`config.mk`:
```
export PLATFORM = ihp-sg13g2
export DESIGN_NAME = constraint_sample_driver
export DESIGN_NICKNAME = d
export VERILOG_FILES = /design/src/rtl/constraint_sampler_pkg.sv /design/src/rtl/cons_priority_enc.sv /design/src/rtl/constraint_sample_driver.sv
export SDC_FILE = /design/constraint.sdc
export NUM_CORES = 1
export LEC_CHECK = 0
export CAP_MARGIN = 0
export CORE_MARGIN = 22
export CORE_UTILIZATION = 50
export DETAILED_ROUTE_END_ITERATION = 16
export DONT_BUFFER_PORTS = 1
export PLACE_DENSITY_LB_ADDON = 0.2
export SLEW_MARGIN = 15
export SYNTH_ARGS = -nofsm -noshare
export SYNTH_HDL_FRONTEND = slang
export SYNTH_HIERARCHICAL = 1
export SYNTH_SLANG_ARGS = --single-unit
```
`constraint.sdc`:
```
create_clock -name clk -period 1.75 [get_ports clk]
set_input_delay 0.4375 -clock clk [delete_from_list [all_inputs] [get_ports clk]]
set_output_delay 0.4375 -clock clk [all_outputs]
set_load 0.005 [all_outputs]
```
`src/rtl/constraint_sampler_pkg.sv`:
```
// Shared types and constants for the constraint sample driver.
// Holds default sizes, LFSR polynomial, FSM states and var layout.
package constraint_sampler_pkg;

    localparam int DEF_VEC_W     = 368;
    localparam int DEF_N_CONS    = 35;
    localparam int DEF_MAX_TRIES = 1024;
    localparam int LFSR_W        = 64;

    // x^64 + x^63 + x^61 + x^60 + 1, right-shifting Galois taps
    localparam logic [LFSR_W-1:0] LFSR_POLY  = 64'hD800_0000_0000_0000;
    localparam logic [LFSR_W-1:0] LFSR_RESET = 64'h1;

    // Layout of var_k inside cand_o; var_0 sits in the LSBs
    localparam int N_VARS = 7;
    localparam int VAR_W   [N_VARS] = '{64, 64, 64, 64, 64, 32, 16};
    localparam int VAR_OFF [N_VARS] = '{0, 64, 128, 192, 256, 320, 352};

    typedef enum logic [1:0] {
        IDLE,
        FILL,
        CHECK,
        OUT
    } state_t;

    // Advance the Galois LFSR by LFSR_W single-bit steps
    function automatic logic [LFSR_W-1:0] lfsr_adv(
        input logic [LFSR_W-1:0] s
    );
        logic [LFSR_W-1:0] r;
        r = s;
        for (int i = 0; i < LFSR_W; i++) begin
            r = r[0] ? ((r >> 1) ^ LFSR_POLY) : (r >> 1);
        end
        return r;
    endfunction

endpackage

```
`src/rtl/cons_priority_enc.sv`:
```
// Lowest-index zero finder over the constraint result bits.
// Returns 0 when no bit is zero; the caller only uses it on failures.
module cons_priority_enc #(
    parameter int N = 35,
    parameter int W = $clog2(N)
) (
    input  logic [N-1:0] cons,
    output logic [W-1:0] idx
);

    // Scan from the top so the lowest zero wins
    always_comb begin
        idx = '0;
        for (int i = N - 1; i >= 0; i--) begin
            if (!cons[i]) begin
                idx = W'(i);
            end
        end
    end

endmodule

```
`src/rtl/constraint_sample_driver.sv`:
```
// Constraint sample driver: fills candidates from an LFSR, checks them
// against the constraint bits and retries until accepted or exhausted.
module constraint_sample_driver
    import constraint_sampler_pkg::*;
#(
    parameter int VEC_W     = DEF_VEC_W,
    parameter int N_CONS    = DEF_N_CONS,
    parameter int MAX_TRIES = DEF_MAX_TRIES,
    parameter int IDX_W     = $clog2(N_CONS)
) (
    input  logic              clk,
    input  logic              rst,
    input  logic              start_i,
    input  logic              seed_load_i,
    input  logic [LFSR_W-1:0] seed_i,
    output logic [VEC_W-1:0]  cand_o,
    input  logic [N_CONS-1:0] cons_i,
    output logic              sample_valid_o,
    input  logic              sample_ready_i,
    output logic              busy_o,
    output logic              fail_o,
    output logic [15:0]       tries_o,
    output logic [IDX_W-1:0]  viol_idx_o
);

    localparam int FILL_CYCLES = (VEC_W + LFSR_W - 1) / LFSR_W;
    localparam int FC_W = (FILL_CYCLES > 1) ? $clog2(FILL_CYCLES) : 1;
    localparam logic [FC_W-1:0] FC_LAST = FC_W'(FILL_CYCLES - 1);
    localparam logic [15:0] MAX_T = 16'(MAX_TRIES);

    state_t            state;
    logic [LFSR_W-1:0] lfsr;
    logic [LFSR_W-1:0] chunk;
    logic [FC_W-1:0]   fill_cnt;
    logic [15:0]       tries_nxt;
    logic [IDX_W-1:0]  viol_idx;

    assign chunk     = lfsr_adv(lfsr);
    assign tries_nxt = tries_o + 16'd1;

    cons_priority_enc #(
        .N (N_CONS),
        .W (IDX_W)
    ) u_penc (
        .cons (cons_i),
        .idx  (viol_idx)
    );

    // Request FSM: fill, check, retry or present, all outputs registered
    always_ff @(posedge clk) begin
        if (rst) begin
            state          <= IDLE;
            lfsr           <= LFSR_RESET;
            cand_o         <= '0;
            fill_cnt       <= '0;
            tries_o        <= '0;
            viol_idx_o     <= '0;
            sample_valid_o <= 1'b0;
            fail_o         <= 1'b0;
            busy_o         <= 1'b0;
        end else begin
            fail_o <= 1'b0;
            unique case (state)
                IDLE: begin
                    if (seed_load_i) begin
                        lfsr <= (seed_i == '0) ? LFSR_RESET : seed_i;
                    end
                    if (start_i) begin
                        state    <= FILL;
                        busy_o   <= 1'b1;
                        tries_o  <= '0;
                        fill_cnt <= '0;
                    end
                end
                FILL: begin
                    lfsr   <= chunk;
                    cand_o <= {cand_o[VEC_W-LFSR_W-1:0], chunk};
                    if (fill_cnt == FC_LAST) begin
                        fill_cnt <= '0;
                        state    <= CHECK;
                    end else begin
                        fill_cnt <= fill_cnt + 1'b1;
                    end
                end
                CHECK: begin
                    tries_o <= tries_nxt;
                    if (&cons_i) begin
                        state          <= OUT;
                        sample_valid_o <= 1'b1;
                    end else begin
                        viol_idx_o <= viol_idx;
                        if (tries_nxt == MAX_T) begin
                            state  <= IDLE;
                            busy_o <= 1'b0;
                            fail_o <= 1'b1;
                        end else begin
                            state <= FILL;
                        end
                    end
                end
                OUT: begin
                    if (sample_ready_i) begin
                        state          <= IDLE;
                        sample_valid_o <= 1'b0;
                        busy_o         <= 1'b0;
                    end
                end
                default: state <= IDLE;
            endcase
        end
    end

endmodule

```
==> metrics.md, run 1 <==
| Metric | Value |
|---|---|
| Outcome | finished, violations left |
| Failing checks | fanout limit |
| Total CTS buffers | between 70 and 80 |
| Reg clk slew, reported paths | 0.02 ns |
| # resized after CTS | 0 |
| Achievable frequency | 632.0 MHz |
| Vias in the first global route | 17.63k |
| Die Ht | around 330 um |
| CTS tree | done |
| Most frequent cell after synthesis | nand2_1 |
| Cells after synthesis | 2423 |
| Setup Crit Path Kind | flip-flop to flip-flop |
| Proportion of layout cells with a drive suffix above 1 | 0.04471 |
| Pre-CTS WS | -0.04827 ns |
| Seq/Total Area, Yosys | 0.5619 |
| Total clock sinks | 462 |
| Post-layout min period | between 1.5 and 2 ns |
| Worst vdd ir | 12.52 mV |
| # Taps | 0 |
| Nets | 3074 |
| Worst-Skew Late Latency | ~0.32 ns |
| Cell area after synthesis | around 40000 um^2 |
| Syn-to-layout area delta | 16.94% |
| Req. time, crit path | 1.90 ns |
| Clk_skew | 0.006290 ns |
| Setup crit start | state[1] |
| ANT nets after route | 0 |
| Lkg Pwr | 2250 nW |
| Core area | 79350 um^2 |
| Slew @ Worst Pin | 0.9734 ns |
| Post-placement cell area | 43420 um^2 |
| Width of the die | 327.8 um |
| GRT Util Overall | 0.1132 |
| Share of the synthesized area in the top cell type | 0.5619 |
| GRT Residual Overflow | 0 |
| Synth unique cells | 39 |
| Rows | 74 |
| Register-to-Register Path Depth | 9 |
| Initial Utilization | 0.5076 |
| Most common flop cell mapped by yosys | dfrbpq_1 |
| Input/output buffers | 0 |
| Hold Buf Count CTS | 0 |
| # setup viols final | 0 |
| Post CTS Setup Buffer Count | 0 |
| Setup slack after layout | 0.1676 ns |
| Final hold viol count | 0 |
| H-tree depth | 4 |
| # diodes | 0 |
| Hold Path Depth | 1 |
| Routed WL per cell | approximately 32 um |
| Drt first pass iters | 4 |
| Largest net degree at the start of global routing | 390 |
| Worst slew margin | 0.6118 |
| First-iteration detailed-routing DRC count | a little over 900 |
| Routed WL | 95.63 mm |
| Seq cells post-synth | approximately 460 |
| Yosys warns | 4 |
| Placed wire-length estimate | roughly 77 mm |
| Ranking of synthesized cells by area | dfrbpq_1 56%, nand2_1 12%, a21oi_1 9.1% |
| Initial antenna violation count | 0 |
| Arrival time at the worst endpoint | between 1.5 and 2 ns |
| Post-synthesis cell type with the largest combined area | dfrbpq_1 |
| Max-cap violations | 0 |
| Period utilisation layout | 0.9042 |
| CP Max Fanout | 8 |
| Pwr Density | 576.5 nW/um^2 |
| Max-fanout violation count | 1 |
| Worst Hold Launch | rst |
| Root buf cell | buf_16 |
| First-pass GRT wire length | 138.7 mm |
| Critical Path Start Type | flip-flop |
| Via Count | ~18k |
| Die area | 107500 um^2 |
| Via/cell ratio | 6.016 |
| Fin. max-slew vios | 0 |
| Average cell area after synthesis | 16.62 um^2 |
| Setup Total Neg Slack | 0 ns |
| CP endpoint kind | flip-flop |
| IO Count | between 400 and 500 |
| Most common library cells after synthesis | 688 x nand2_1, 462 x dfrbpq_1, 404 x a21oi_1 |
| Clock buffer depth | 3 |
| Gp weighted congestion | 0.5705 |
| DRC viols | 0 |
| Hold WC Path Type | primary input to flip-flop |
| RSZ-0062 raised after global routing | no |
| Finished Core Util | 0.5936 |
| Reg2reg start | state[1] |
| Layout Cell Area excl Fill | 47110 um^2 |
metal layers:
| metal | vias up | global-route usage | wire length (um) |
|---|---|---|---|
| Metal1 | 9020 | - | - |
| Metal2 | 8446 | 0.2765 | 49310 |
| Metal3 | 431 | 0.1818 | 43020 |
| Metal4 | 0 | 0.004569 | 3300 |
| Metal5 | - | 0 | 0 |
layout by cell type, fill, tap and decap left out, types with 28 or more instances in the layout:
master / Yosys / layout
xnor2_1: 131 / 131
dfrbpq_1: 462 / 462
nand2_1: 688 / 688
buf_1: 82 / 171
o21ai_1: 99 / 99
buf_16: 1 / 81
a21oi_1: 404 / 404
or3_1: 57 / 57
tiehi: 1 / 462
nor2_1: 165 / 165
and2_1: 48 / 48
nand4_1: 28 / 28
worst paths after layout:
check | to | slack [ns]
max | cand_o[357] | 0.17
min | lfsr[18] | 0.20
max reg2reg | cand_o[357] | 0.17
min reg2reg | cand_o[353] | 0.31
critical path, stage by stage, from the launching register on:
cell and delay (ns):
dfrbpq_1 0.29, inv_2 0.09, nand2_1 0.12, buf_4 0.16, buf_4 0.13, buf_2 0.13
buf_2 0.10, buf_1 0.16, nand2_1 0.12, a21oi_1 0.10
flip-flops by register name, indices dropped and copies added (netlist names):
name and flops:
cand_o 368, lfsr 64, tries_o 16, viol_idx_o 6
fill_cnt 3, state 2, busy_o 1, fail_o 1
sample_valid_o 1
logic make-up (layout without fill, tap and decap cells):
logic type	Yosys count	after routing	share of synthesized area
AOI/OAI and AO/OA	516	516	0.1175
xor gates and xnor gates	145	145	0.05225
buffers and inverters	222	313	0.05342
DFF	462	462	0.5619
muxes	2	2	0.0009459
other	1	462	0.0001802
and+or+nand+nor	1075	1075	0.2139
layout make-up:
type / instances / area [um^2]
Sequential cell: 462 / 22630
Clock buffer: 81 / 3674
Clock inverter: 1 / 7.258
Inverter: 20 / 116.1
Fill cell: 4155 / 32250
Timing Repair Buffer: 211 / 1833
Multi-Input combinational cell: 1738 / 15490
Tie cell: 462 / 3353
stage by stage:
| stage | total power, mW | hold WS [ns] | std cells |
|---|---|---|---|
| after CTS | 27.21 | 0.2372 | 2975 |
| after global routing | 27.86 | 0.2374 | 2975 |
| after detailed placement | 17.28 | 0.3115 | 2893 |
| after global placement | 17.24 | 0.3069 | 2891 |
| after floorplan | 16.77 | 0.2794 | 2884 |
| final | 27.16 | 0.2009 | 2975 |
power by group:
group          switching [mW]  internal, mW
registers               0.434          14.9
logic                    1.05         0.795
clock network            3.26          6.72
total                    4.74          22.4
Note: power is estimated with default switching activity, not from simulation.
==> run 2, diff against run 1 <==
--- a/config.mk
+++ b/config.mk
@@ -6,11 +6,13 @@
 export NUM_CORES = 1
 export LEC_CHECK = 0
 export CAP_MARGIN = 0
+export CORE_ASPECT_RATIO = 0.9
 export CORE_MARGIN = 22
 export CORE_UTILIZATION = 50
 export DETAILED_ROUTE_END_ITERATION = 16
 export DONT_BUFFER_PORTS = 1
 export PLACE_DENSITY_LB_ADDON = 0.2
+export SETUP_SLACK_MARGIN = 0.5
 export SLEW_MARGIN = 15
 export SYNTH_ARGS = -nofsm -noshare
 export SYNTH_HDL_FRONTEND = slang
==> metrics.md, run 2 (same netlist as run 1, synthesis figures left out) <==
| Metric | Value |
|---|---|
| Outcome | finished, violations left (unchanged) |
| Failing checks | fanout limit (unchanged) |
| Die Ht | 313.3 um (was 327.8 um) |
| Drt first pass iters | 7 (was 4) |
| Max-fanout violation count | 1 (unchanged) |
| Clk_skew | 0.009333 ns (was 0.006290 ns) |
| GRT Util Overall | 0.1140 (was 0.1132) |
| Placed instance count | 2888 (was 2893) |
| Final Instance Count excl. Fillers | 2987 (was 2975) |
| Hold WC Path Type | primary input to flip-flop (unchanged) |
| Syn-to-layout area delta | 18.25% (was 16.94%) |
| Fin. max-slew vios | 0 (unchanged) |
| Max-cap violations | 0 (unchanged) |
| Pre-CTS WS | 0.1637 ns (was -0.04827 ns) |
| Largest Register | cand_o (unchanged) |
| Slew @ Worst Pin | 0.6178 ns (was 0.9734 ns) |
| Most frequent cells in the layout | 685 x nand2_1, 462 x tiehi, 456 x dfrbpq_1 (was 688 x nand2_1, 462 x dfrbpq_1, 462 x tiehi) |
| # Taps | 0 (unchanged) |
| Fill count | 4189 (was 4155) |
| Setup slack after layout | 0.5033 ns (was 0.1676 ns) |
| Via Count | 17.85k (was 17.90k) |
| Pwr Density | 572.8 nW/um^2 (was 576.5 nW/um^2) |
| Rows | 71 (was 74) |
| Setup Total Neg Slack | 0 ns (unchanged) |
| Via/cell ratio | 5.976 (was 6.016) |
| DR WL Metal3 | 44.05 mm (was 43.02 mm) |
| Nets | 3086 (was 3074) |
| Worst vdd ir | 14.12 mV (was 12.52 mV) |
| GRT Residual Overflow | 0 (unchanged) |
| Initial antenna violation count | 0 (unchanged) |
| Achievable frequency | 802.1 MHz (was 632.0 MHz) |
| Setup Crit Path Kind | primary input to flip-flop (was flip-flop to flip-flop) |
| ANT nets after route | 0 (unchanged) |
| Total CTS buffers | 75 (unchanged) |
| Input/output buffers | 0 (unchanged) |
| Worst-Skew Late Latency | 0.32 ns (about the same) |
| Proportion of layout cells with a drive suffix above 1 | 0.08102 (was 0.04471) |
| # diodes | 0 (unchanged) |
| Largest net degree at the start of global routing | 390 (unchanged) |
| Worst slew margin | 0.7536 (was 0.6118) |
| DRC viols | 0 (unchanged) |
| Width of the die | 343.2 um (was 327.8 um) |
| Post-layout min period | 1.247 ns (was 1.582 ns) |
| Core area | 80260 um^2 (was 79350 um^2) |
| First-pass GRT wire length | 140.0 mm (was 138.7 mm) |
| Most common library cell in the layout ignoring fill and taps | nand2_1 (unchanged) |
| Vias in the first global route | 17.85k (was 17.63k) |
| Biggest regs | cand_o: 368 flops, lfsr: 64 flops, tries_o: 16 flops (unchanged) |
| CP Max Fanout | 2 (was 8) |
| RSZ-0062 raised after global routing | yes (was no) |
| Arrival time at the worst endpoint | 1.45 ns (was 1.73 ns) |
| Multi-input logic area | 15590 um^2 (was 15490 um^2) |
| Die area | 107500 um^2 (about the same) |
| WL Metal4 | 3.992 mm (was 3.300 mm) |
| Req. time, crit path | 1.95 ns (was 1.90 ns) |
| WL Metal2 | 48.86 mm (was 49.31 mm) |
| Total clock sinks | 462 (unchanged) |
| Period utilisation layout | 0.7124 (was 0.9042) |
| Initial Utilization | 0.5019 (was 0.5076) |
| Max FFs per register | 368 (unchanged) |
| Clock buffer depth | 3 (unchanged) |
| Root buf cell | buf_16 (unchanged) |
| H-tree depth | 4 (unchanged) |
| CP endpoint kind | flip-flop (unchanged) |
| Final hold viol count | 0 (unchanged) |
| CTS tree | done (unchanged) |
| Routed WL per cell | 32.44 um (was 32.14 um) |
| Critical Path Start Type | primary input (was flip-flop) |
| Placed wire-length estimate | 76.91 mm (was 76.65 mm) |
| Total area of sequential cells | 22640 um^2 (was 22630 um^2) |
| IO Count | 497 (unchanged) |
| Reg clk slew, reported paths | 0.03 ns (was 0.02 ns) |
| First-iteration detailed-routing DRC count | 1079 (was 913) |
| Gp weighted congestion | 0.5735 (was 0.5705) |
| # setup viols final | 0 (unchanged) |
| Lkg Pwr | 2286 nW (was 2250 nW) |
| Routed WL | 96.90 mm (was 95.63 mm) |
==> run 2: cell types whose count changed in the layout (fill, tap and decap cells not counted), moves of 5 or more <==
cell,delta
buf_1,-72
buf_2,+54
buf_4,+29
dfrbpq_1,-6
dfrbpq_2,+6
nor2_1,-5
nor2_2,+5
==> run 2: final cells by class <==
class                           instances  area share
Tie cell                              462     0.07039
Multi-Input combinational cell       1738      0.3274
Inverter                               20    0.002476
Clock inverter                          1   0.0001524
Timing Repair Buffer                  223     0.04712
Sequential cell                       462      0.4754
Clock buffer                           81     0.07713
==> run 2: power breakdown <==
part	switching [mW]	total (mW)	internal (mW)
clock	3.29	10.0	6.72
combinational	1.09	1.94	0.848
sequential	0.430	15.3	14.9
==> run 2: path summary, 6_finish.rpt <==
path	startpoint	endpoint	slack (ns)	cells after the start
min reg2reg	cand_o[347]	cand_o[347]	0.31	2
min	rst	viol_idx_o[1]	0.24	1
max	seed_i[59]	lfsr[0]	0.50	6
max reg2reg	tries_o[1]	tries_o[13]	0.54	6
==> run 2: critical path, cell delays in order <==
cell and delay (ns):
nor4_1 0.40, nand4_1 0.21, buf_1 0.11, nor4_1 0.16, o21ai_1 0.08, nand3_1 0.05
==> run 2: stage by stage <==
step	hold slack, ns	utilization	total power [mW]	area [um^2]
floorplan	0.2794	-	16.77	43650
global placement	0.3058	0.5393	17.23	43280
detailed placement	0.3117	0.5393	17.28	43280
CTS	0.2272	0.5873	27.28	47130
global route	0.2181	0.5935	28.01	47630
finish	0.2423	0.5935	27.28	47630
==> run 2: layer usage <==
layer,track usage,share of wire,vias to the layer above
Metal1,-,-,9041
Metal2,0.2721,0.50,8376
Metal3,0.1872,0.45,434
Metal4,0.005658,0.041,0
Metal5,0,0,-
==> run 2: timing repair <==
action	4_1_cts	5_1_grt
resized for setup	50	117
pin swaps	4	9
hold buffers	0	0
setup endpoints to repair	316	429
setup buffers	7	10
==> run 3, diff against run 2 <==
==> constraint.sdc (replaced) <==
create_clock -name clk -period 1.1 [get_ports clk]
set_input_delay 0.275 -clock clk [delete_from_list [all_inputs] [get_ports clk]]
set_output_delay 0.275 -clock clk [all_outputs]
set_load 0.005 [all_outputs]
==> metrics.md, run 3 (same netlist as run 1, synthesis figures left out) <==
| Metric | Value |
|---|---|
| Most common library cell in the layout ignoring fill and taps | nand2_1 (unchanged) |
| Worst-Skew Late Latency | 0.32 ns (about the same) |
| Final hold viol count | 0 (unchanged) |
| Post-layout min period | 1.210 ns |
| Layout Cell Area excl Fill | 54020 um^2 (was 47630 um^2) |
| Pre-CTS WS | -0.3572 ns (was 0.1637 ns) |
| Combinational share of power | 0.102 (was 0.071) |
| Die area | 107500 um^2 (unchanged) |
| CTS tree | done (unchanged) |
| Input/output buffers | 0 (unchanged) |
| Final Instance Count excl. Fillers | 3141 (was 2987) |
| DRC viols | 0 (unchanged) |
| Total clock sinks | 462 (unchanged) |
| Arrival time at the worst endpoint | 1.41 ns (was 1.45 ns) |
| H-tree depth | 4 (unchanged) |
| Routed WL | 102.3 mm (was 96.90 mm) |
| Placed instance count | 3015 (was 2888) |
| Clock share of power | 0.355 (was 0.367) |
| Flop pwr share | 0.544 (was 0.562) |
| Reg clk slew, reported paths | 0.02 ns (was 0.03 ns) |
| Rows | 71 (unchanged) |
| Gp weighted congestion | 0.5772 (was 0.5735) |
| Total CTS buffers | 75 (unchanged) |
| ANT nets after route | 0 (unchanged) |
| Syn-to-layout area delta | 34.12% (was 18.25%) |
| Pwr Density | 831.1 nW/um^2 (was 572.8 nW/um^2) |
| Width of the die | 343.2 um (unchanged) |
| Clk_skew | 0.008027 ns (was 0.009333 ns) |
| Clock buffer depth | 3 (unchanged) |
| Req. time, crit path | 1.30 ns (was 1.95 ns) |
| Max FFs per register | 368 (unchanged) |
| Outcome | finished, violations left (unchanged) |
| Initial antenna violation count | 0 (unchanged) |
| Vias in the first global route | 18.59k (was 17.85k) |
| Biggest regs | cand_o: 368 flops, lfsr: 64 flops, tries_o: 16 flops (unchanged) |
| CP endpoint kind | flip-flop (unchanged) |
| Initial Utilization | 0.5019 (unchanged) |
| Pint | 36.89 mW (was 22.47 mW) |
| # diodes | 0 (unchanged) |
| GRT Util Overall | 0.1197 (was 0.1140) |
| Worst slew margin | 0.6099 (was 0.7536) |
| RSZ-0062 raised after global routing | yes (unchanged) |
| Routed WL per cell | 32.58 um (was 32.44 um) |
| # Taps | 0 (unchanged) |
| Sw Ratio | 0.1783 (was 0.1765) |
| Via/cell ratio | 5.892 (was 5.976) |
| Largest Register | cand_o (unchanged) |
| Hold Buf Count CTS | 0 (unchanged) |
| Drt first pass iters | 5 (was 7) |
| Core area | 80260 um^2 (unchanged) |
| Max-cap violations | 0 (unchanged) |
| Period utilisation layout | 1.100 |
| Worst vdd ir | 26.02 mV (was 14.12 mV) |
| Net switching power | 8.007 mW (was 4.816 mW) |
| Root buf cell | buf_16 (unchanged) |
| Most frequent cells in the layout | 463 x nand2_1, 462 x tiehi, 453 x dfrbpq_1 (was 685 x nand2_1, 462 x tiehi, 456 x dfrbpq_1) |
| Setup slack after layout | -0.1102 ns (was 0.5033 ns) |
| Proportion of layout cells with a drive suffix above 1 | 0.1974 (was 0.08102) |
| First-iteration detailed-routing DRC count | 1102 (was 1079) |
| Via Count | 18.51k (was 17.85k) |
| Finished Core Util | 0.6731 (was 0.5935) |
| Failing checks | fanout limit, setup timing (was fanout limit) |
| Power Total | 44.90 mW (was 27.28 mW) |
| Fin. max-slew vios | 0 (unchanged) |
| Slew @ Worst Pin | 0.9781 ns (was 0.6178 ns) |
| Worst Hold Slack | 0.05789 ns (was 0.2423 ns) |
| First-pass GRT wire length | 147.2 mm (was 140.0 mm) |
| Max-fanout violation count | 1 (unchanged) |
| # setup viols final | 45 (was 0) |
| Hold WC Path Type | primary input to flip-flop (unchanged) |
| GRT Residual Overflow | 0 (unchanged) |
| Setup Crit Path Kind | flip-flop to flip-flop (was primary input to flip-flop) |
| Achievable frequency | 826.3 MHz |
| Largest net degree at the start of global routing | 390 (unchanged) |
| Lkg Pwr | 2079 nW (was 2286 nW) |
| Post-placement cell area | 45560 um^2 (was 43280 um^2) |
| Setup Total Neg Slack | -0.8517 ns (was 0 ns) |
| Nets | 3240 (was 3086) |
| IO Count | 497 (unchanged) |
| CP Max Fanout | 4 (was 2) |
| Critical Path Start Type | flip-flop (was primary input) |
| Die Ht | 313.3 um (unchanged) |
| Placed wire-length estimate | 78.30 mm (was 76.91 mm) |
run 3: cell types whose count changed in the layout (fill, tap and decap cells not counted), moves of 14 or more:
cell	change
buf_2	-17
buf_16	+87
buf_8	+73
buf_4	-23
nor2_1	-14
nand2_1	-222
buf_1	+34
nand2_2	+222
nor2_2	+14
run 3: what timing repair did:
item,CTS,global route
setup buffers,19,25
endpoints found under the setup margin,855,855
resized for setup,380,191
hold endpoints to repair,0,0
pin swaps,128,112
run 3: cell type report:
type                            count  area, um^2
Clock buffer                       81        3674
Clock inverter                      1       7.258
Fill cell                        3668       26230
Inverter                           20       128.8
Multi-Input combinational cell   1738       16540
Sequential cell                   462       22650
Tie cell                          462        3353
Timing Repair Buffer              377        7671
run 3: worst paths after layout:
kind | slack [ns] | start | depth (start not counted) | endpoint
setup reg to reg | -0.11 | tries_o[0] | 6 | tries_o[13]
hold reg to reg | 0.31 | cand_o[363] | 2 | cand_o[363]
setup / recovery | -0.11 | tries_o[0] | 6 | tries_o[13]
hold / removal | 0.06 | rst | 1 | lfsr[7]
run 3: power groups by stage:
stage	clock network (mW)	registers (mW)	logic, mW
CTS	16.0	24.4	4.18
global placement	0	24.6	3.35
floorplan	0	24.1	2.87
global route	16.6	24.5	4.95
detailed placement	0	24.6	3.43
finish	15.9	24.4	4.56
run 3: critical path, cell delays in order (launching register included):
cell      delay (ns)
dfrbpq_2        0.19
nand4_1         0.21
nor3_2          0.19
buf_1           0.11
nand4_1         0.14
or4_1           0.22
nand3_1         0.04
run 3: routing by layer:
metal / routed length (um) / up-vias / track usage
Metal5: 12 / - / 0
Metal4: 4436 / 2 / 0.006648
Metal3: 44820 / 479 / 0.1908
Metal2: 53070 / 8656 / 0.2921
Metal1: - / 9370 / -
